This run uses the IHP SG13G2 PDK with a modified .lib file. The gates' delay, capacitance and power values were changed, so the results differ from those of the original IHP SG13G2. The other PDK files (.lef, .gds, wire RC) are unchanged.

### src/rtl/fetch_pkg.sv
// Shared types and constants for the instruction fetch stage.
package fetch_pkg;

  localparam int unsigned XLEN = 32;

  localparam logic [XLEN-1:0] INSTR_STEP = 32'd4;
  localparam logic [XLEN-1:0] HALT_WORD  = 32'h0;
  localparam logic [XLEN-1:0] ALIGN_MASK = 32'hFFFF_FFFC;

  typedef enum logic [1:0] {
    BOOT = 2'd0,
    RUN  = 2'd1,
    HALT = 2'd2
  } state_t;

endpackage

### src/rtl/if_id_reg.sv
// IF/ID pipeline register: flush clears valid and takes priority over load.
module if_id_reg
  import fetch_pkg::*;
(
  input  logic            clk,
  input  logic            rst_n,
  input  logic            load,
  input  logic            flush,
  input  logic [XLEN-1:0] instr_d,
  input  logic [XLEN-1:0] pc_d,
  output logic            valid,
  output logic [XLEN-1:0] instr,
  output logic [XLEN-1:0] pc
);

  always_ff @(posedge clk or negedge rst_n) begin
    if (!rst_n) begin
      valid <= 1'b0;
      instr <= '0;
      pc    <= '0;
    end else if (flush) begin
      valid <= 1'b0;
    end else if (load) begin
      valid <= 1'b1;
      instr <= instr_d;
      pc    <= pc_d;
    end
  end

endmodule

### src/rtl/fetch_unit.sv
// Instruction fetch stage: PC, BOOT/RUN/HALT control and IF/ID register.
// Define FETCH_MISALIGN_CHECK_EN to trap misaligned redirects into HALT.
module fetch_unit
  import fetch_pkg::*;
#(
  parameter logic [31:0] RESET_PC = 32'h0000_0000
) (
  input  logic            clk,
  input  logic            rst_n,
  output logic [XLEN-1:0] imem_addr,
  input  logic [XLEN-1:0] imem_rd,
  input  logic            redirect_valid,
  input  logic [XLEN-1:0] redirect_target,
  input  logic            id_ready,
  output logic            id_valid,
  output logic [XLEN-1:0] id_instr,
  output logic [XLEN-1:0] id_pc,
  output logic            halted
`ifdef FETCH_MISALIGN_CHECK_EN
  ,
  output logic            misalign_err
`endif
);

  state_t          state_q, state_d;
  logic [XLEN-1:0] pc_q, pc_d;
  logic            load, flush;
  logic            halted_q;
`ifdef FETCH_MISALIGN_CHECK_EN
  logic            misalign_q, misalign_d;
`endif

  always_ff @(posedge clk or negedge rst_n) begin
    if (!rst_n) begin
      state_q  <= BOOT;
      pc_q     <= RESET_PC;
      halted_q <= 1'b0;
`ifdef FETCH_MISALIGN_CHECK_EN
      misalign_q <= 1'b0;
`endif
    end else begin
      state_q  <= state_d;
      pc_q     <= pc_d;
      halted_q <= (state_d == HALT);
`ifdef FETCH_MISALIGN_CHECK_EN
      misalign_q <= misalign_d;
`endif
    end
  end

  // Next state, PC and IF/ID control; a redirect overrides everything else.
  always_comb begin
    state_d = state_q;
    pc_d    = pc_q;
    load    = 1'b0;
    flush   = 1'b0;
`ifdef FETCH_MISALIGN_CHECK_EN
    misalign_d = misalign_q;
`endif
    case (state_q)
      BOOT: state_d = RUN;
      RUN: begin
        if (!id_valid || id_ready) begin
          if (imem_rd == HALT_WORD) begin
            flush   = 1'b1;
            state_d = HALT;
          end else begin
            load = 1'b1;
            pc_d = pc_q + INSTR_STEP;
          end
        end
      end
      HALT: begin
        if (id_ready) flush = 1'b1;
      end
      default: state_d = BOOT;
    endcase

    if (redirect_valid) begin
      load  = 1'b0;
      flush = 1'b1;
`ifdef FETCH_MISALIGN_CHECK_EN
      if (redirect_target[1:0] != 2'b00) begin
        pc_d       = pc_q;
        state_d    = HALT;
        misalign_d = 1'b1;
      end else begin
        pc_d       = redirect_target;
        state_d    = RUN;
        misalign_d = 1'b0;
      end
`else
      pc_d    = redirect_target & ALIGN_MASK;
      state_d = RUN;
`endif
    end
  end

  if_id_reg u_if_id_reg (
    .clk     (clk),
    .rst_n   (rst_n),
    .load    (load),
    .flush   (flush),
    .instr_d (imem_rd),
    .pc_d    (pc_q),
    .valid   (id_valid),
    .instr   (id_instr),
    .pc      (id_pc)
  );

  assign imem_addr = pc_q;
  assign halted    = halted_q;
`ifdef FETCH_MISALIGN_CHECK_EN
  assign misalign_err = misalign_q;
`endif

endmodule

### config.mk
export PLATFORM = ihp-sg13g2
export DESIGN_NAME = fetch_unit
export DESIGN_NICKNAME = d
export VERILOG_FILES = /design/src/rtl/fetch_pkg.sv /design/src/rtl/if_id_reg.sv /design/src/rtl/fetch_unit.sv
export SDC_FILE = /design/constraint.sdc
export NUM_CORES = 1
export LEC_CHECK = 0
export BUFFER_PORTS_ARGS = -buffer_cell sg13g2_buf_2
export CORE_MARGIN = 20
export CORE_UTILIZATION = 56
export CTS_CLUSTER_DIAMETER = 40
export DETAILED_ROUTE_END_ITERATION = 16
export HOLD_SLACK_MARGIN = 0.1
export LIB_FILES = /design/modified/sg13g2_stdcell_typ_1p20V_25C.lib
export PLACE_DENSITY = 0.95
export RECOVER_POWER = 25
export SETUP_SLACK_MARGIN = 0.05
export SLEW_MARGIN = 25
export SYNTH_ARGS = -nofsm -noshare
export SYNTH_HDL_FRONTEND = slang
export SYNTH_SLANG_ARGS = --single-unit
### constraint.sdc
create_clock -name clk -period 3.6 [get_ports clk]
set_input_delay 0.36 -clock clk [delete_from_list [all_inputs] [get_ports clk]]
set_output_delay 0.36 -clock clk [all_outputs]
set_load 0.005 [all_outputs]
### ihp-sg13g2_excerpts/config.mk
# Some lines of ihp-sg13g2/config.mk
# The design's config.mk overrides what is set with ?=.
export DONT_USE_CELLS += \
sg13g2_lgcp_1 \
sg13g2_sighold \
sg13g2_slgcp_1 \
sg13g2_dfrbp_2
export MIN_ROUTING_LAYER    ?= Metal2
export MAX_ROUTING_LAYER    ?= Metal5
### ihp-sg13g2_excerpts/tech.lef
# Some lines of ihp-sg13g2/lef/sg13g2_tech.lef
LAYER Metal1
  TYPE ROUTING ;
  DIRECTION HORIZONTAL ;
  PITCH 0.42 ;
  WIDTH 0.16 ;
END Metal1
LAYER Metal2
  TYPE ROUTING ;
  DIRECTION VERTICAL ;
  PITCH 0.48 ;
  WIDTH 0.20 ;
END Metal2
LAYER Metal3
  TYPE ROUTING ;
  DIRECTION HORIZONTAL ;
  PITCH 0.42 ;
  WIDTH 0.20 ;
END Metal3
LAYER Metal4
  TYPE ROUTING ;
  DIRECTION VERTICAL ;
  PITCH 0.48 ;
  WIDTH 0.20 ;
END Metal4
LAYER Metal5
  TYPE ROUTING ;
  DIRECTION HORIZONTAL ;
  PITCH 0.42 ;
  WIDTH 0.20 ;
END Metal5
# Some lines of ihp-sg13g2/lef/sg13g2_stdcell.lef
SITE CoreSite
  CLASS CORE ;
  SIZE 0.48 BY 3.78 ;
END CoreSite
### ihp-sg13g2_excerpts/setRC.tcl
# Some lines of ihp-sg13g2/setRC.tcl
# Resistance in kohm and capacitance in pF, per um of wire. Final timing uses extracted values instead.
set_layer_rc -layer Metal2 -resistance 2.53519E-03 -capacitance 1.69121E-04
set_layer_rc -layer Metal3 -resistance 1.54329E-03 -capacitance 1.82832E-04
set_layer_rc -layer Metal4 -resistance 6.31424E-04 -capacitance 1.66454E-04
set_layer_rc -layer Metal5 -resistance 6.84051E-04 -capacitance 8.57431E-05
set_wire_rc -signal -resistance 2.07259E-03 -capacitance 1.73072E-04
set_wire_rc -clock -resistance 2.48603E-03 -capacitance 1.44812E-04
### ihp-sg13g2_excerpts/modified/cells.lib
/* modified .lib: these are not the original PDK's values */
/* Excerpt of the modified library that the flow read. Cells: for some kinds of gate, the type with
   the most total area after synthesis of run 1. It also covers part of the worst setup path after
   synthesis of run 1. Delay tables are given for some arcs of that path, cut to the rows and
   columns near its slews and loads. Of an arc's conditions, only those that set its delay on the
   path are kept. Further tables are examples, with their first few index points only. Other cells,
   attributes and tables are omitted. */
/* /design/modified/sg13g2_stdcell_typ_1p20V_25C.lib (modified) */
library (sg13g2_stdcell_typ_1p20V_25C) {
  delay_model : table_lookup;
  capacitive_load_unit (1,pf);
  leakage_power_unit : "1pW";
  time_unit : "1ns";
  voltage_unit : "1V";
  nom_voltage : 1.2;
  power_lut_template (POWER_7x7ds1) {
    variable_1 : input_transition_time;
    variable_2 : total_output_net_capacitance;
  }
  lu_table_template (TIMING_DELAY_7x7ds1) {
    variable_1 : input_net_transition;
    variable_2 : total_output_net_capacitance;
  }
  power_lut_template (passive_POWER_7x1ds1) {
    variable_1 : input_transition_time;
  }
  cell (sg13g2_a21o_1) {
    area : 12.7008;
    pin (X) {
      direction : "output";
      function : "((A1*A2)+B1)";
      max_capacitance : 0.3;
      timing () {
        related_pin : "A2";
        timing_sense : positive_unate;
        timing_type : combinational;
        when : "!B1";
        cell_rise (TIMING_DELAY_7x7ds1) {
          index_1 ("0.0186, 0.0966, 0.174");
          index_2 ("0.001, 0.0234");
          values ( \
            "0.0736811, 0.135092", \
            "0.102583, 0.164362", \
            "0.123689, 0.186421" \
          );
        }
      }
    }
    pin (A1) {
      direction : "input";
      capacitance : 0.00230994;
      rise_capacitance : 0.00230348;
      fall_capacitance : 0.00231641;
    }
    pin (A2) {
      direction : "input";
      capacitance : 0.00238624;
      rise_capacitance : 0.00242368;
      fall_capacitance : 0.00234879;
    }
    pin (B1) {
      direction : "input";
      capacitance : 0.00223689;
      rise_capacitance : 0.00229157;
      fall_capacitance : 0.00218221;
    }
  }
  cell (sg13g2_a22oi_1) {
    area : 10.8486;
    cell_leakage_power : 74.9871;
    pin (Y) {
      direction : "output";
      function : "!((A1*A2)+(B1*B2))";
      max_capacitance : 0.3;
    }
    pin (A1) {
      direction : "input";
      capacitance : 0.00263807;
      rise_capacitance : 0.00261848;
      fall_capacitance : 0.00265765;
    }
    pin (A2) {
      direction : "input";
      capacitance : 0.00263134;
      rise_capacitance : 0.002675;
      fall_capacitance : 0.00258768;
    }
    pin (B1) {
      direction : "input";
      capacitance : 0.00258219;
      rise_capacitance : 0.00269879;
      fall_capacitance : 0.0024656;
    }
    pin (B2) {
      direction : "input";
      capacitance : 0.00256308;
      rise_capacitance : 0.00261697;
      fall_capacitance : 0.0025092;
    }
  }
  cell (sg13g2_and4_1) {
    area : 14.5152;
    cell_leakage_power : 83.5499;
    pin (X) {
      direction : "output";
      function : "(A*B*C*D)";
      max_capacitance : 0.3;
      timing () {
        related_pin : "D";
        timing_sense : positive_unate;
        timing_type : combinational;
        cell_rise (TIMING_DELAY_7x7ds1) {
          index_1 ("0.0186, 0.0966");
          index_2 ("0.001, 0.0234");
          values ( \
            "0.217884, 0.347123", \
            "0.261486, 0.391323" \
          );
        }
      }
    }
    pin (A) {
      direction : "input";
      capacitance : 0.00184842;
      rise_capacitance : 0.00183799;
      fall_capacitance : 0.00185885;
    }
    pin (B) {
      direction : "input";
      capacitance : 0.00194672;
      rise_capacitance : 0.0019736;
      fall_capacitance : 0.00191982;
    }
    pin (C) {
      direction : "input";
      capacitance : 0.00194313;
      rise_capacitance : 0.00197728;
      fall_capacitance : 0.00190898;
    }
    pin (D) {
      direction : "input";
      capacitance : 0.00194934;
      rise_capacitance : 0.00199085;
      fall_capacitance : 0.00190782;
    }
  }
  cell (sg13g2_buf_1) {
    area : 7.2576;
    pin (X) {
      direction : "output";
      function : "A";
      max_capacitance : 0.3;
      timing () {
        related_pin : "A";
        timing_sense : positive_unate;
        timing_type : combinational;
        cell_rise (TIMING_DELAY_7x7ds1) {
          index_1 ("0.0186, 0.0966");
          index_2 ("0.001, 0.0234, 0.039");
          values ( \
            "0.0690843, 0.160288, 0.220858", \
            "0.115334, 0.207427, 0.268096" \
          );
        }
      }
    }
    pin (A) {
      direction : "input";
      capacitance : 0.00156174;
      rise_capacitance : 0.00158198;
      fall_capacitance : 0.00154149;
    }
  }
  cell (sg13g2_buf_16) {
    area : 45.36;
    pin (X) {
      direction : "output";
      function : "A";
      max_capacitance : 4.8;
      timing () {
        related_pin : "A";
        timing_sense : positive_unate;
        timing_type : combinational;
        cell_rise (TIMING_DELAY_7x7ds1) {
          index_1 ("0.0186, 0.0966");
          index_2 ("0.001, 0.3744");
          values ( \
            "0.0777977, 0.180619", \
            "0.130118, 0.234599" \
          );
        }
      }
    }
    pin (A) {
      direction : "input";
      capacitance : 0.0117644;
      rise_capacitance : 0.0119617;
      fall_capacitance : 0.0115672;
    }
  }
  cell (sg13g2_buf_2) {
    area : 9.072;
    cell_leakage_power : 128.897;
    pin (X) {
      direction : "output";
      function : "A";
      max_capacitance : 0.6;
    }
    pin (A) {
      direction : "input";
      capacitance : 0.00180729;
      rise_capacitance : 0.00183747;
      fall_capacitance : 0.00177711;
    }
  }
  cell (sg13g2_dfrbpq_1) {
    area : 48.9888;
    cell_leakage_power : 229.732;
    pin (Q) {
      direction : "output";
      function : "IQ";
      max_capacitance : 0.3;
      timing () {
        related_pin : "CLK";
        timing_sense : non_unate;
        timing_type : rising_edge;
        cell_rise (TIMING_DELAY_7x7ds1) {
          index_1 ("0.0186, 0.0966, 0.174");
          index_2 ("0.001, 0.0234, 0.039");
          values ( \
            "0.181322, 0.257005, 0.307252", \
            "0.224904, 0.301254, 0.351635", \
            "0.25468, 0.33089, 0.381258" \
          );
        }
      }
    }
    pin (CLK) {
      direction : "input";
      capacitance : 0.00218805;
      rise_capacitance : 0.00234579;
      fall_capacitance : 0.00200402;
      internal_power () {
        rise_power (passive_POWER_7x1ds1) {
          index_1 ("0.0186, 0.0966");
          values ( \
            "0.0135876, 0.0131124" \
          );
        }
      }
    }
    pin (D) {
      direction : "input";
      capacitance : 0.0011215;
      rise_capacitance : 0.00111353;
      fall_capacitance : 0.00112948;
    }
    pin (RESET_B) {
      direction : "input";
      capacitance : 0.00401846;
      rise_capacitance : 0.00402631;
      fall_capacitance : 0.00401192;
    }
    ff (IQ,IQN) {
      clear : "RESET_B'";
      clocked_on : "CLK";
      next_state : "D";
    }
  }
  cell (sg13g2_inv_1) {
    area : 5.4432;
    cell_leakage_power : 28.9815;
    pin (Y) {
      direction : "output";
      function : "!(A)";
      max_capacitance : 0.3;
      timing () {
        related_pin : "A";
        timing_sense : negative_unate;
        timing_type : combinational;
        cell_rise (TIMING_DELAY_7x7ds1) {
          index_1 ("0.0186, 0.0966");
          index_2 ("0.001, 0.0234");
          values ( \
            "0.0185082, 0.0764072", \
            "0.0358501, 0.114641" \
          );
        }
      }
    }
    pin (A) {
      direction : "input";
      capacitance : 0.00194987;
      rise_capacitance : 0.00198506;
      fall_capacitance : 0.00191468;
    }
  }
  cell (sg13g2_mux2_1) {
    area : 18.144;
    cell_leakage_power : 96.0722;
    pin (X) {
      direction : "output";
      function : "(!S*A0)+(S*A1)";
      max_capacitance : 0.3;
      timing () {
        related_pin : "A0";
        timing_sense : positive_unate;
        timing_type : combinational;
        cell_rise (TIMING_DELAY_7x7ds1) {
          index_1 ("0.0186, 0.0966, 0.174");
          index_2 ("0.001, 0.0234, 0.039");
          values ( \
            "0.0754296, 0.142855, 0.185236", \
            "0.109336, 0.177079, 0.219553", \
            "0.13241, 0.201005, 0.243615" \
          );
        }
      }
      internal_power () {
        related_pin : "S";
        rise_power (POWER_7x7ds1) {
          index_1 ("0.0186, 0.0966, 0.174");
          index_2 ("0.001, 0.0234, 0.039");
          values ( \
            "0.0100752, 0.0104977, 0.0105282", \
            "0.00997383, 0.0103749, 0.0104397", \
            "0.0099392, 0.0102617, 0.01033" \
          );
        }
      }
    }
    pin (A0) {
      direction : "input";
      capacitance : 0.0020298;
      rise_capacitance : 0.0020608;
      fall_capacitance : 0.0019988;
    }
    pin (A1) {
      direction : "input";
      capacitance : 0.00210577;
      rise_capacitance : 0.00213664;
      fall_capacitance : 0.00207489;
    }
    pin (S) {
      direction : "input";
      capacitance : 0.00368673;
      rise_capacitance : 0.00372051;
      fall_capacitance : 0.00365294;
    }
  }
  cell (sg13g2_nand3_1) {
    area : 9.072;
    cell_leakage_power : 48.8235;
    pin (Y) {
      direction : "output";
      function : "!(A*B*C)";
      max_capacitance : 0.3;
      timing () {
        related_pin : "B";
        timing_sense : negative_unate;
        timing_type : combinational;
        cell_fall (TIMING_DELAY_7x7ds1) {
          index_1 ("0.0186, 0.0966");
          index_2 ("0.001, 0.0234");
          values ( \
            "0.071975, 0.254668", \
            "0.107056, 0.301138" \
          );
        }
      }
      internal_power () {
        related_pin : "C";
        rise_power (POWER_7x7ds1) {
          index_1 ("0.0186, 0.0966, 0.174");
          index_2 ("0.001, 0.0234, 0.039");
          values ( \
            "0.00209553, 0.00210615, 0.00207085", \
            "0.00190636, 0.00201109, 0.00200592", \
            "0.00195972, 0.00196083, 0.00198915" \
          );
        }
      }
    }
    pin (A) {
      direction : "input";
      capacitance : 0.00296616;
      rise_capacitance : 0.00300321;
      fall_capacitance : 0.00292911;
    }
    pin (B) {
      direction : "input";
      capacitance : 0.00309977;
      rise_capacitance : 0.00320836;
      fall_capacitance : 0.00299119;
    }
    pin (C) {
      direction : "input";
      capacitance : 0.00306855;
      rise_capacitance : 0.00319326;
      fall_capacitance : 0.00294383;
    }
  }
  cell (sg13g2_nor2b_1) {
    area : 9.072;
    cell_leakage_power : 74.2471;
    pin (Y) {
      direction : "output";
      function : "!(A+!B_N)";
      max_capacitance : 0.3;
    }
    pin (A) {
      direction : "input";
      capacitance : 0.00213414;
      rise_capacitance : 0.00218809;
      fall_capacitance : 0.00208019;
    }
    pin (B_N) {
      direction : "input";
      capacitance : 0.00165413;
      rise_capacitance : 0.00167617;
      fall_capacitance : 0.00163209;
    }
  }
  cell (sg13g2_nor4_1) {
    area : 10.8864;
    pin (Y) {
      direction : "output";
      function : "!(A+B+C+D)";
      max_capacitance : 0.3;
      timing () {
        related_pin : "A";
        timing_sense : negative_unate;
        timing_type : combinational;
        cell_rise (TIMING_DELAY_7x7ds1) {
          index_1 ("0.0186, 0.0966");
          index_2 ("0.001, 0.0234");
          values ( \
            "0.105442, 0.348168", \
            "0.128457, 0.371892" \
          );
        }
      }
    }
    pin (A) {
      direction : "input";
      capacitance : 0.00218033;
      rise_capacitance : 0.00215525;
      fall_capacitance : 0.0022054;
    }
    pin (B) {
      direction : "input";
      capacitance : 0.00219219;
      rise_capacitance : 0.00218553;
      fall_capacitance : 0.00219885;
    }
    pin (C) {
      direction : "input";
      capacitance : 0.0021698;
      rise_capacitance : 0.0021799;
      fall_capacitance : 0.00215969;
    }
    pin (D) {
      direction : "input";
      capacitance : 0.00206779;
      rise_capacitance : 0.00213486;
      fall_capacitance : 0.00200073;
    }
  }
  cell (sg13g2_o21ai_1) {
    area : 9.072;
    cell_leakage_power : 92.4472;
    pin (Y) {
      direction : "output";
      function : "!((A1+A2)*B1)";
      max_capacitance : 0.3;
      timing () {
        related_pin : "A1";
        timing_sense : negative_unate;
        timing_type : combinational;
        cell_rise (TIMING_DELAY_7x7ds1) {
          index_1 ("0.0186, 0.0966");
          index_2 ("0.001, 0.0234");
          values ( \
            "0.078873, 0.26388", \
            "0.112511, 0.302118" \
          );
        }
      }
    }
    pin (A1) {
      direction : "input";
      capacitance : 0.00310183;
      rise_capacitance : 0.00318705;
      fall_capacitance : 0.00301661;
    }
    pin (A2) {
      direction : "input";
      capacitance : 0.00307335;
      rise_capacitance : 0.00324534;
      fall_capacitance : 0.00290137;
    }
    pin (B1) {
      direction : "input";
      capacitance : 0.00295286;
      rise_capacitance : 0.00303565;
      fall_capacitance : 0.00287007;
    }
  }
  cell (sg13g2_or4_1) {
    area : 14.5152;
    cell_leakage_power : 79.4298;
    pin (X) {
      direction : "output";
      function : "(A+B+C+D)";
      max_capacitance : 0.3;
      timing () {
        related_pin : "C";
        timing_sense : positive_unate;
        timing_type : combinational;
        cell_rise (TIMING_DELAY_7x7ds1) {
          index_1 ("0.0186, 0.0966, 0.174");
          index_2 ("0.001, 0.0234");
          values ( \
            "0.0733273, 0.151089", \
            "0.119212, 0.197779", \
            "0.149585, 0.229631" \
          );
        }
      }
    }
    pin (A) {
      direction : "input";
      capacitance : 0.00207028;
      rise_capacitance : 0.00208082;
      fall_capacitance : 0.00205974;
    }
    pin (B) {
      direction : "input";
      capacitance : 0.00199772;
      rise_capacitance : 0.0020258;
      fall_capacitance : 0.00196965;
    }
    pin (C) {
      direction : "input";
      capacitance : 0.00197151;
      rise_capacitance : 0.0020123;
      fall_capacitance : 0.00193074;
    }
    pin (D) {
      direction : "input";
      capacitance : 0.00190583;
      rise_capacitance : 0.00198926;
      fall_capacitance : 0.00182241;
    }
  }
  cell (sg13g2_tielo) {
    area : 7.2576;
    cell_leakage_power : 28.3455;
    pin (L_LO) {
      direction : "output";
      function : "0";
    }
  }
  cell (sg13g2_xnor2_1) {
    area : 14.5152;
    cell_leakage_power : 136.337;
    pin (Y) {
      direction : "output";
      function : "!(A^B)";
      max_capacitance : 0.3;
      timing () {
        related_pin : "A";
        timing_sense : non_unate;
        timing_type : combinational;
        cell_rise (TIMING_DELAY_7x7ds1) {
          index_1 ("0.0186, 0.0966, 0.174");
          index_2 ("0.001, 0.0234, 0.039");
          values ( \
            "0.0707149, 0.24234, 0.359251", \
            "0.106519, 0.284158, 0.401543", \
            "0.128761, 0.320277, 0.438676" \
          );
        }
      }
    }
    pin (A) {
      direction : "input";
      capacitance : 0.00421634;
      rise_capacitance : 0.00424124;
      fall_capacitance : 0.00419145;
    }
    pin (B) {
      direction : "input";
      capacitance : 0.00381623;
      rise_capacitance : 0.00383221;
      fall_capacitance : 0.00380026;
    }
  }
}
# results with the modified .lib
# Yosys cells after proc, flatten, opt, wreduce, memory -nomap -nowiden
# Cells that the tools add are included.
classes:
  n_eq_ne: 4
  bitwise_logic: 1
  n_addsub: 1
  mux: 19
  n_reduce_logical: 9
op_table:
  columns: ["op", "count"]
  rows:
  - ["$mux 32", 4]
  - ["$add 32x3->32 const B", 1]
  - ["$logic_not 32->1", 1]
  - ["$mux 1", 10]
  - ["$mux 2", 3]
  - ["$pmux 2 s3", 1]
  - ["$reduce_bool 2->1", 3]
  - ["$eq 2x2->1 const B", 2]
  - ["$reduce_and 3->1", 1]
  - ["$eq 2x1->1 const B", 1]
  - ["$logic_not 2->1", 1]
  - ["$ne 2x2->1 const B", 1]
  - ["$pmux 1 s2", 1]
  - ["$reduce_and 2->1", 1]
  - ["$logic_not 1->1", 1]
  - ["$logic_or 1x1->1", 1]
  - ["$not 1->1", 1]
word_totals:
  ff_bits: 100
  out_inout_bits: 98
  wordCells: 40

# Logic depth before layout (Yosys ltp)
# Gate-level depths: netlist of run 1.
logic_depth:
  depth_word: 7
  ltp_mapped: 9

# Modules after synthesis
# A second synthesis of run 1 with hierarchy kept.
hier_totals:
  hier_cells: 367
  area_unflattened_um2: 8128.5
by_module_without_submodules:
  columns: ["mod", "n_inst", "seq_area_each_um2", "cells_per_inst", "area_each_um2"]
  rows:
  - ["if_id_reg", 1, 3184.3, 139, 4697.5]
  - ["fetch_unit", 1, 1567.6, 228, 3431.0]

# Least setup slack after synthesis of run 1
# Ideal clock, no wire load.
synth_timing:
  path_type: "input to register"
  startpoint: "input port imem_rd[11]"
  endpoint: "register pc_q[30], in the netlist imem_addr[30]"
  arrival_ns: 1.447
  stages: 8
  setup_slack_ns: 1.997
  setup_ns: 0.156
  path_buffers: 3
  path_cell_list: "nor4_1 and4_1 buf_1 a21o_1 buf_16 buf_2 or4_1 nand3_1"
synth_between:
  elab_chain_cells: 3
synth_rtl:
  columns: ["item", "line_no", "source"]
  rows:
  - ["start, declared", "fetch_unit.sv:11", "input logic [XLEN-1:0] imem_rd,"]
  - ["$logic_not 32->1", "fetch_unit.sv:64", "if (imem_rd == HALT_WORD) begin"]
  - ["$ne 2x2->1 (no source line)", null, null]
  - ["$reduce_and 3->1 (no source line)", null, null]
  - ["end signal, assigned", "fetch_unit.sv:43", "pc_q <= pc_d;"]
  - ["end, declared", "fetch_unit.sv:26", "logic [XLEN-1:0] pc_q, pc_d;"]
# No other way between the ends.
# A chain may end at the register's enable or synchronous reset.

# Final worst setup path of run 1
layout_timing:
  startpoint: "register pc_q[3], in the netlist imem_addr[3]"
  endpoint: "register pc_q[22], in the netlist imem_addr[22]"
layout_between:
  elab_chain_cells: 5
layout_rtl:
  columns: ["item", "line_no", "source"]
  rows:
  - ["$add 32x3->32", "fetch_unit.sv:69", "pc_d = pc_q + INSTR_STEP;"]
  - ["$mux 32", "fetch_unit.sv:64", null]
  - ["$mux 32", "fetch_unit.sv:63", "if (!id_valid || id_ready) begin"]
  - ["$mux 32", "fetch_unit.sv:60", "case (state_q)"]
  - ["$mux 32", "fetch_unit.sv:79", "if (redirect_valid) begin"]
# No other way between the ends. The select of a mux whose other input is x is not followed.

# Cells and area after synthesis of run 1, for the excerpt's cell types
synth_cell_usage:
  columns: ["cell", "count", "area_um2"]
  rows:
  - ["dfrbpq_1", 95, 4653.9]
  - ["mux2_1", 61, 1106.8]
  - ["nand3_1", 43, 390.1]
  - ["o21ai_1", 29, 263.1]
  - ["or4_1", 17, 246.8]
  - ["nor2b_1", 24, 217.7]
  - ["buf_2", 23, 208.7]
  - ["buf_1", 19, 137.9]
  - ["nor4_1", 11, 119.8]
  - ["a22oi_1", 11, 119.3]
  - ["and4_1", 6, 87.1]
  - ["buf_16", 1, 45.4]
  - ["inv_1", 6, 32.7]
  - ["a21o_1", 2, 25.4]
  - ["xnor2_1", 1, 14.5]
  - ["tielo", 1, 7.3]
  - ["other types (17)", 90, 874.5]
  - ["total", 440, 8550.9]

# Worst setup path after synthesis of run 1, arc by arc
# Ideal clock, no wire load.
synth_path_start:
  path_type: "input to register"
  port_arrival_ns: 0.3600
synth_arcs:
  columns: ["cell", "arc", "edge_in_out", "in_slew_ns", "load_cap_pF", "arc_delay_ns", "t_out_ns"]
  rows:
  - ["nor4_1", "A -> Y", "fall -> rise", 0.0000, 0.0020, 0.1107, 0.4707]
  - ["and4_1", "D -> X", "rise -> rise", 0.0879, 0.0016, 0.2600, 0.7307]
  - ["buf_1", "A -> X", "rise -> rise", 0.0532, 0.0102, 0.1273, 0.8580]
  - ["a21o_1", "A2 -> X", "rise -> rise", 0.0728, 0.0142, 0.1300, 0.9880]
  - ["buf_16", "A -> X", "rise -> rise", 0.0622, 0.0195, 0.1122, 1.1002]
  - ["buf_2", "A -> X", "rise -> rise", 0.0291, 0.0276, 0.1418, 1.2420]
  - ["or4_1", "C -> X", "rise -> rise", 0.0932, 0.0032, 0.1250, 1.3669]
  - ["nand3_1", "B -> Y", "rise -> fall", 0.0349, 0.0011, 0.0804, 1.4473]
synth_path_end:
  arrival_ns: 1.4473
  required_time_ns: 3.4438
  setup_slack_ns: 1.9965

# results with the modified .lib
==> metrics.txt, run 1 <==
share of power burned in combinational logic 0.119; CTS root buffer sg13g2_buf_4; cell count after synthesis between 400 and 500; category of the critical setup timing path reg2reg; worst skew pair latency 420 ps; total leakage power 175 nW; Mapped Avg Cell Area 19.4 um^2; routed length on Metal3 8800 um; half-perimeter wire length of the detailed placement result around 16000 um; power share of the sequential group 0.677; PD cells 290 mW/mm^2; total global-route track usage 0.0980; depth of the CTS H-tree 4; area of placed instances 0.00984 mm^2; final clock skew 7.04 ps; final max-slew violation count 0; count of unresolved DRC violations after routing 0; global placer's final weighted congestion 0.544; Die Span X between 150 and 200 um; total standard cell area after synthesis about 0.0086 mm^2; CP arrival 2550 ps; share of total power in the clock network 0.205; top-level port count between 150 and 200; post-synthesis sequential element count 95; run status finished with violations; top area cells in the synthesized netlist sg13g2_dfrbpq_1, sg13g2_mux2_1, sg13g2_nand3_1, sg13g2_o21ai_1, sg13g2_or4_1; number of max-fanout violations in the final report 1; area share of the leading cell type in the synthesized netlist 0.544; number of buffers inserted during clock tree synthesis 17; data required time at the worst endpoint 3850 ps; number of vias per cell after detailed routing 6.46; ratio of cells with drive above 1 in the final layout 0.275; number of antenna violations at the first check in global routing 0; number of buffers inserted for hold repair after clock tree synthesis 0; switching portion of total power 0.141; final standard cell area without fillers 0.0102 mm^2; number of tapcells 0; number of buffer cells added on primary ports 159; Placeable Area 0.0145 mm^2; top fanout value on the critical path 7; via total after detailed routing approximately 4000; Metal4 Routed Length 687 um; commonest non-fill, non-tap cell in the layout sg13g2_buf_2; startpoint class of the critical path flop; buffers inserted during post-CTS setup optimization 0; final critical delay including setup and external delays 2300 ps; starting density of the core 0.592; number of rows created at floorplan 31; clock transition time at the flip-flop clock pins of the worst setup and hold paths 50 ps; Ant. Diodes 0; vias in the first global route about 4000; number of gates given a new drive strength after cts 0; number of distinct library cells after synthesis 33; wire length per cell after detailed routing 31.9 um; Detail Route Antenna Nets 0; Worst-Margin Slew 500 ps; switching component of the power 417 uW; detailed-route wire length 19700 um; pin count of the biggest net entering global routing 17; growth of design area from synthesis to finish 19.6%; violations in the final reports max-fanout violations; Hold Path Class in2reg; 1st-pass router iterations 4; portion of the post-synthesis area used by sequential elements 0.544; dominant synthesized flop cell sg13g2_dfrbpq_1; Bufs on Longest Clock Path 2; cell taking the most area after synthesis sg13g2_dfrbpq_1; clock sink total 95; share of the cycle needed by the critical path after routing 0.638; total gr overflow 0; die area 0.0268 mm^2; Max transition margin 0.801; first-pass GRT wire length around 29000 um; DRT iter0 DRCs between 200 and 300; most used cells in the layout excluding fill and tap cells sg13g2_buf_2, sg13g2_dfrbpq_1, sg13g2_mux2_1, sg13g2_buf_1, sg13g2_nand3_1; warning count from the yosys run 1; cell internal power dissipation 2.55 mW; Crit. End Element flop; net count of the finished layout 688; maximum ir drop on the vdd rail 0.00662 V; final hold slack 151 ps; maxcap violations 0; Setup Viol. Count Final 0; setup repair after global routing missed its margin no; Die Y-Extent 164 um; routed length on Metal2 10200 um; sum of negative setup slack 0 ps; number of fillers in the final layout 649; number of failing hold endpoints at the final stage 0; peak clock frequency supported by timing about 440 MHz; TritonCTS clock tree built
-- flip-flops by register name (all words and copies together), names as in the netlist --
name               count
u_if_id_reg.instr     32
imem_addr             30
u_if_id_reg.pc        30
halted                 1
state_q                1
u_if_id_reg.valid      1
-- cells in the mapped netlist (2+ instances only) --
library cell     number
sg13g2_inv_1          6
sg13g2_a22oi_1       11
sg13g2_nand3_1       43
sg13g2_a21o_1         2
sg13g2_a21oi_1        5
sg13g2_nand2_1       32
sg13g2_dfrbpq_1      95
sg13g2_o21ai_1       29
sg13g2_nor4_1        11
sg13g2_or2_1          4
sg13g2_and4_1         6
sg13g2_and2_1         4
sg13g2_buf_8          4
sg13g2_buf_1         19
sg13g2_nor2b_1       24
sg13g2_nor2_1        11
sg13g2_buf_4          3
sg13g2_nor3_1         7
sg13g2_buf_2         23
sg13g2_or4_1         17
sg13g2_nand2b_1       3
sg13g2_nand4_1        9
sg13g2_mux2_1        61
sg13g2_or3_1          2
-- worst max-delay path, cell delays in order (launching register included) --
cell and delay, ps:
sg13g2_dfrbpq_1 300, sg13g2_nand4_1 470, sg13g2_nor2_2 220, sg13g2_buf_1 240, sg13g2_nand4_1 470, sg13g2_o21ai_1 290
sg13g2_nand3_1 150
-- cell families (layout without fill, tap and decap cells) --
family,after synthesis,in the layout,share of synthesized area
simple gates,178,178,0.203
flops,95,95,0.544
mux,62,62,0.132
buf+inv,56,232,0.0658
compound gates,47,47,0.0530
other cells,1,4,0.000849
xor+xnor,1,1,0.00170
-- area by class of cell --
class | count | area, um^2 | share of cell area
Multi-Input combinational cell | 288 | 3330 | 0.325
Timing Repair Buffer | 208 | 1780 | 0.174
Sequential cell | 95 | 4650 | 0.455
Tie cell | 4 | 29.0 | 0.00284
Inverter | 6 | 32.7 | 0.00319
Clock buffer | 18 | 406 | 0.0397
-- per-stage QoR --
| stage | worst slack [ps] | total power [mW] | instances | utilization |
|---|---|---|---|---|
| global route | 1170 | 3.05 | 619 | 0.707 |
| finish | 1300 | 2.96 | 619 | 0.707 |
| detailed placement | 1180 | 2.38 | 601 | 0.681 |
| global placement | 1290 | 2.36 | 601 | 0.681 |
| CTS | 1370 | 2.98 | 619 | 0.709 |
| floorplan | 2000 | 2.18 | 443 | - |
-- layer usage --
layer / share of wire / GRT usage / vias up
Metal1: - / - / 1987
Metal2: 0.52 / 0.251 / 1866
Metal3: 0.45 / 0.150 / 138
Metal4: 0.035 / 0.00377 / 6
Metal5: 0.00086 / 0 / -
-- power by group through the flow --
stage / Clock, mW / Combinational, mW / Sequential (mW)
finish: 0.606 / 0.351 / 2.01
global route: 0.648 / 0.382 / 2.02
CTS: 0.612 / 0.360 / 2.00
detailed placement: 0 / 0.356 / 2.03
global placement: 0 / 0.344 / 2.01
floorplan: 0 / 0.179 / 2.01
-- final timing paths --
kind / start / end / slack [ps] / depth (start not counted)
worst max-delay path: imem_addr[3] / imem_addr[22] / 1300 / 6
worst min-delay path: redirect_valid / halted / 150 / 2
worst max register to register: imem_addr[3] / imem_addr[22] / 1300 / 6
worst min register to register: u_if_id_reg.pc[23] / u_if_id_reg.pc[23] / 350 / 1
max in group asynchronous: rst_n / u_if_id_reg.instr[26] / 2250 / 4
min in group asynchronous: rst_n / u_if_id_reg.pc[2] / 350 / 1
Power figures use the tool's default switching activity.
==> run 2: changes to the inputs <==
ABC_AREA = 1   (was unset)
CORE_UTILIZATION = 46   (was 56)
PLACE_DENSITY = 0.87   (was 0.95)
clock period = 1.86 ns   (was 3.6 ns; I/O delays follow)
# results with the modified .lib
==> run 2 against run 1 <==
Against the previous run:
- core utilization decreased by 2.5 points
- register-to-register slack worse by 1500 ps
- critical path depth grew 13
- the flow finishes with violations (max-fanout violations, negative setup slack)
- non-clock buffer count is 97 higher
- via count up 11%
- cell area rose by 12%
- clock-buffer cell count is 14 higher
- synthesized area down 6.9%
- sequential share of layout area is 5.0 points lower
- clock power grew 120%
==> metrics.txt, run 2 <==
run status finished with violations; violations in the final reports max-fanout violations, negative setup slack; number of distinct library cells after synthesis 22; Detail Route Antenna Nets 0; dominant synthesized flop cell sg13g2_dfrbpq_1; number of rows created at floorplan 34; total global-route track usage 0.0987; most used cells in the layout excluding fill and tap cells sg13g2_buf_2, sg13g2_buf_1, sg13g2_dfrbpq_1, sg13g2_inv_1, sg13g2_nor2_1; startpoint class of the critical path flop; number of vias per cell after detailed routing 5.76; total gr overflow 0; first-pass GRT wire length 32400 um; starting density of the core 0.473; share of the cycle needed by the critical path after routing 1.10; commonest non-fill, non-tap cell in the layout sg13g2_buf_2; clock sink total 95; depth of the CTS H-tree 4; Die Y-Extent 172 um; final clock skew 5.80 ps; setup slack after placement -142 ps; worst skew pair latency roughly 420 ps; ratio of cells with drive above 1 in the final layout 0.246; Mapped Avg Cell Area 17.6 um^2; top-level port count 166; area occupied by multi-input gates 0.00274 mm^2; Crit. End Element flop; total leakage power 226 nW; number of max-fanout violations in the final report 1; maxcap violations 0; Die Span X ~170 um; Max transition margin 0.891; top fanout value on the critical path 4; Ant. Diodes 0; CP arrival 2330 ps; Final Total Pwr 5.87 mW; number of tapcells 0; TritonCTS clock tree built; data required time at the worst endpoint around 2200 ps; cell count after synthesis about 450; portion of the post-synthesis area used by sequential elements 0.585; post-synthesis sequential element count between 90 and 100; total standard cell area after synthesis 0.00796 mm^2; Reg with most FFs u_if_id_reg.instr; wire length per cell after detailed routing 28.0 um; final hold slack 171 ps; Bufs on Longest Clock Path 2; PD cells 511 mW/mm^2; cell taking the most area after synthesis sg13g2_dfrbpq_1; maximum ir drop on the vdd rail slightly below 0.008 V; die area 0.0294 mm^2; area share of the leading cell type in the synthesized netlist 0.585; DRT iter0 DRCs around 310; clock transition time at the flip-flop clock pins of the worst setup and hold paths about 50 ps; global placer's final weighted congestion 0.523; 1st-pass router iterations 4; top area cells in the synthesized netlist sg13g2_dfrbpq_1, sg13g2_mux2_1, sg13g2_nor2_1, sg13g2_inv_1, sg13g2_a21oi_1; top-count cell post-synth sg13g2_dfrbpq_1; max FFs per register 32; final critical delay including setup and external delays slightly above 2000 ps; vias in the first global route 4579; final max-slew violation count 0; net count of the finished layout 824; number of buffers inserted during clock tree synthesis 17; detailed-route wire length 21500 um; count of unresolved DRC violations after routing 0; Setup Viol. Count Final 11; top cell types by occurrence after synthesis sg13g2_dfrbpq_1, sg13g2_inv_1, sg13g2_nor2_1, sg13g2_a21oi_1, sg13g2_mux2_1; sum of negative setup slack -867 ps; growth of design area from synthesis to finish 44.5%; number of fillers in the final layout 762; number of failing hold endpoints at the final stage 0; warning count from the yosys run 1; Worst-Margin Slew 274 ps; category of the critical setup timing path reg2reg; Placeable Area 0.0168 mm^2; CTS root buffer sg13g2_buf_4; area of all sequential standard cells ~0.0047 mm^2; final setup margin -177 ps; number of antenna violations at the first check in global routing 0; pin count of the biggest net entering global routing 17; setup repair after global routing missed its margin yes; via total after detailed routing 4428; peak clock frequency supported by timing 491 MHz; number of buffer cells added on primary ports 159; Hold Path Class in2reg; half-perimeter wire length of the detailed placement result roughly 16000 um
run 2: cell types whose count changed after synthesis, moves of 7 or more:
cell	change
sg13g2_nand4_1	-9
sg13g2_nor2_1	+68
sg13g2_nor4_2	+7
sg13g2_inv_1	+78
sg13g2_nand3_1	-42
sg13g2_o21ai_1	-28
sg13g2_a21oi_1	+39
sg13g2_nor3_1	+21
sg13g2_nand2_1	-29
sg13g2_a221oi_1	+22
sg13g2_or4_1	-17
sg13g2_mux2_1	-29
sg13g2_buf_2	-23
sg13g2_nor2b_1	-21
run 2: layout make-up:
class                           count  area share
Multi-Input combinational cell    245       0.238
Sequential cell                    95       0.405
Inverter                           88      0.0431
Tie cell                            4     0.00252
Timing Repair Buffer              305       0.267
Clock buffer                       32      0.0442
run 2: cell families (layout without fill, tap and decap cells):
kind of cell    after synthesis  in the layout  synth area share
buf+inv                     111            425            0.0821
flops                        95             95             0.585
simple gates                136            136             0.153
mux                          32             32            0.0730
other cells                   1              4          0.000912
compound gates               75             75             0.103
xor+xnor                      2              2           0.00365
run 2: worst max-delay path, cell delays in order, from the launching register on:
cell and delay [ps]:
sg13g2_dfrbpq_2 230, sg13g2_nand2_2 90, sg13g2_nor4_2 120, sg13g2_inv_2 50
sg13g2_nor4_2 110, sg13g2_inv_2 50, sg13g2_nor4_2 100, sg13g2_inv_2 40
sg13g2_nor4_2 90, sg13g2_inv_2 40, sg13g2_nor4_2 130, sg13g2_inv_2 50
sg13g2_nor4_2 100, sg13g2_inv_1 60, sg13g2_nor4_2 140, sg13g2_nand2_2 150
sg13g2_nor4_2 150, sg13g2_a21oi_1 90, sg13g2_nor3_2 90, sg13g2_inv_1 40
run 2: report_power, final:
| group | internal, mW | switching [mW] |
|---|---|---|
| Combinational | 0.434 | 0.322 |
| Clock | 0.858 | 0.452 |
| Sequential | 3.72 | 0.0889 |
run 2: metrics by stage:
step,area [um^2],cells,utilization
final,11500,769,0.683
after global routing,11500,769,0.683
after CTS,11500,768,0.681
after detailed placement,9760,659,0.580
after global placement,9760,659,0.580
after floorplan,7980,455,-
run 2: final timing paths:
kind / start / endpoint / slack (ps) / cells past startpoint
worst min register to register: state_q[0] / halted / 290 / 1
worst max register to register: imem_addr[3] / imem_addr[31] / -180 / 19
worst max-delay path: imem_addr[3] / imem_addr[31] / -180 / 19
max in group asynchronous: rst_n / u_if_id_reg.instr[14] / 310 / 5
min in group asynchronous: rst_n / u_if_id_reg.instr[18] / 700 / 2
worst min-delay path: id_ready / halted / 170 / 9
run 2: metal layers:
metal   vias up  share of wire  wire length [um]  GRT usage
Metal1     2201              -                 -          -
Metal5        -              0                 0          0
Metal2     2077           0.53             11500      0.257
Metal3      150           0.43              9230      0.148
Metal4        0          0.039               848    0.00376
run 2: repair_timing:
action | 4_1_cts | 5_1_grt
setup endpoints to repair | 8 | 80
pin swaps | 4 | 5
hold buffers | 65 | 0
hold endpoints to repair | 66 | 0
setup buffers | 12 | 3
gates resized for setup | 11 | 22
==> run 3: changes to the inputs <==
BUFFER_PORTS_ARGS = unset   (was -buffer_cell sg13g2_buf_2)
CORE_UTILIZATION = 61   (was 46)
DONT_BUFFER_PORTS = 1   (was unset)
PLACE_DENSITY = 0.86   (was 0.87)
clock period = 2.1 ns   (was 1.86 ns; I/O delays follow)
# results with the modified .lib
==> run 3 against run 2 <==
Against the previous run:
- clock-buffer cell count decreased by 14
- the flow still finishes with violations (max-fanout violations, negative setup slack)
- hold slack better by 54 ps
- non-clock buffer count fell by 173
- clock power fell by 18%
- core utilization grew 12 points
- sequential power decreased by 9.5%
- cell count fell by 24%
- register-to-register slack gained 20 ps
- flip-flop and latch count unchanged
- global-route usage increased by 1.6 points
- power shrank 16%
- cell area fell by 13%
==> metrics.txt, run 3 (synthesis gave the netlist of run 2 again) <==
data required time at the worst endpoint 2390 ps; count of unresolved DRC violations after routing 0; final max-slew violation count 0; final standard cell area without fillers 0.00995 mm^2; setup repair after global routing missed its margin yes; Register-to-Register Path Depth 20; Die Span X 154 um; worst skew pair latency approximately 430 ps; max FFs per register 32; number of rows created at floorplan 29; top fanout value on the critical path 30; die area between 0.02 and 0.025 mm^2; detailed-route wire length between 20000 and 25000 um; total global-route track usage 0.115; CP arrival 2560 ps; setup slack after placement -36.3 ps; area of placed instances around 0.0080 mm^2; Ant. Diodes 0; half-perimeter wire length of the detailed placement result 12900 um; number of failing hold endpoints at the final stage 0; top-level port count 166; net count of the finished layout 651; most used cells in the layout excluding fill and tap cells sg13g2_dfrbpq_1, sg13g2_inv_1, sg13g2_nor2_1, sg13g2_dlygate4sd3_1, sg13g2_buf_1; Detail Route Antenna Nets 0; via total after detailed routing 3997; category of the critical setup timing path in2reg; total leakage power roughly 130 nW; number of max-fanout violations in the final report 3; end point of the critical path imem_addr[10]; final critical delay including setup and external delays 2270 ps; Placeable Area 0.0125 mm^2; Hold Path Class in2reg; global placer's final weighted congestion 0.594; run status finished with violations; Bufs on Longest Clock Path 2; number of vias per cell after detailed routing 6.87; starting density of the core 0.638; startpoint of the worst register-to-register path imem_addr[3]; Final Total Pwr 4.95 mW; pin count of the biggest net entering global routing 96; peak clock frequency supported by timing 441 MHz; Crit. End Element flop; number of antenna violations at the first check in global routing 0; 1st-pass router iterations 4; Worst-Margin Slew 1510 ps; share of the cycle needed by the critical path after routing 1.08; startpoint class of the critical path primary input; final setup margin -169 ps; Die Y-Extent about 150 um; wire length per cell after detailed routing 36.2 um; clock transition time at the flip-flop clock pins of the worst setup and hold paths 50 ps; PD cells between 400 and 500 mW/mm^2; number of buffers inserted during clock tree synthesis 17; number of buffer cells added on primary ports 0; Setup Viol. Count Final 17; Reg with most FFs u_if_id_reg.instr; R2R setup slack -160 ps; maxcap violations 0; total gr overflow 0; DRT iter0 DRCs about 380; critical path startpoint redirect_valid; first-pass GRT wire length 29800 um; TritonCTS clock tree built; Max transition margin 0.398; reg-to-reg endpoint imem_addr[31]; commonest non-fill, non-tap cell in the layout sg13g2_dfrbpq_1; CTS root buffer sg13g2_buf_4; vias in the first global route between 3000 and 4000; violations in the final reports max-fanout violations, negative setup slack; number of tapcells 0; clock sink total 95; growth of design area from synthesis to finish 25.1%; maximum ir drop on the vdd rail between 0.009 and 0.01 V; depth of the CTS H-tree 4; final clock skew 6.57 ps; ratio of cells with drive above 1 in the final layout 0.110
run 3: cell count changes in the layout (fill, tap and decap cells not counted), moves of 2 or more:
cell                  change
sg13g2_a21oi_2            +2
sg13g2_buf_1             -67
sg13g2_buf_4              -2
sg13g2_a21oi_1            -2
sg13g2_buf_2            -123
sg13g2_inv_2              -2
sg13g2_dlygate4sd3_1      +5
run 3: cell type report:
type,count,area [um^2]
flip-flops and latches,95,4660
multi-input cells,245,2740
fillers,399,2520
repair buffers,132,1620
inverters,88,497
clock buffers,18,406
tie cells,4,29.0
run 3: what timing repair did:
item                                    in CTS  in global routing
setup buffers                               15                 17
gates resized for setup                      0                 31
endpoints found under the setup margin       4                 20
gates cloned                                 0                  0
pin swaps                                    1                  6
hold endpoints to repair                   161                125
hold buffers                                69                  4
run 3: critical path, stage by stage:
cell                  delay [ps]
sg13g2_dlygate4sd3_1        1060
sg13g2_nor2_2                220
sg13g2_inv_1                 200
sg13g2_buf_8                 180
sg13g2_nor3_1                 30
sg13g2_a221oi_1               80
sg13g2_inv_1                  50
sg13g2_dlygate4sd3_1         520
run 3: report_power, final:
group	total, mW	switching (mW)	internal, mW
clock	1.07	0.391	0.676
combinational	0.439	0.197	0.243
sequential	3.44	0.143	3.30
total	4.95	0.730	4.22
run 3: worst min path at each step:
stage	from	end	slack, ps	cells after the start
2_1_floorplan	state_q[0]	halted	260	1
3_5_place_dp	state_q[0]	halted	280	1
5_1_grt	id_ready	imem_addr[2]	240	7
4_1_cts	rst_n	u_if_id_reg.pc[8]	-90	0
6_report	id_ready	imem_addr[2]	230	7
3_3_place_gp	state_q[0]	halted	280	1
run 3: metrics by stage:
| stage | setup TNS (ps) | instances | hold WS [ps] | utilization |
|---|---|---|---|---|
| global placement | 0 | 463 | 276 | 0.645 |
| CTS | 0 | 565 | -91.9 | 0.776 |
| detailed placement | -36.3 | 463 | 278 | 0.645 |
| global route | -4120 | 582 | 241 | 0.798 |
| floorplan | 0 | 455 | 264 | - |
| finish | -1250 | 582 | 225 | 0.798 |
run 3: layer usage:
metal	vias to the layer above	track usage	wire length (um)
Metal1	1844	-	-
Metal4	0	0.00791	1030
Metal3	172	0.161	8720
Metal2	1981	0.309	11300
Metal5	-	0	0
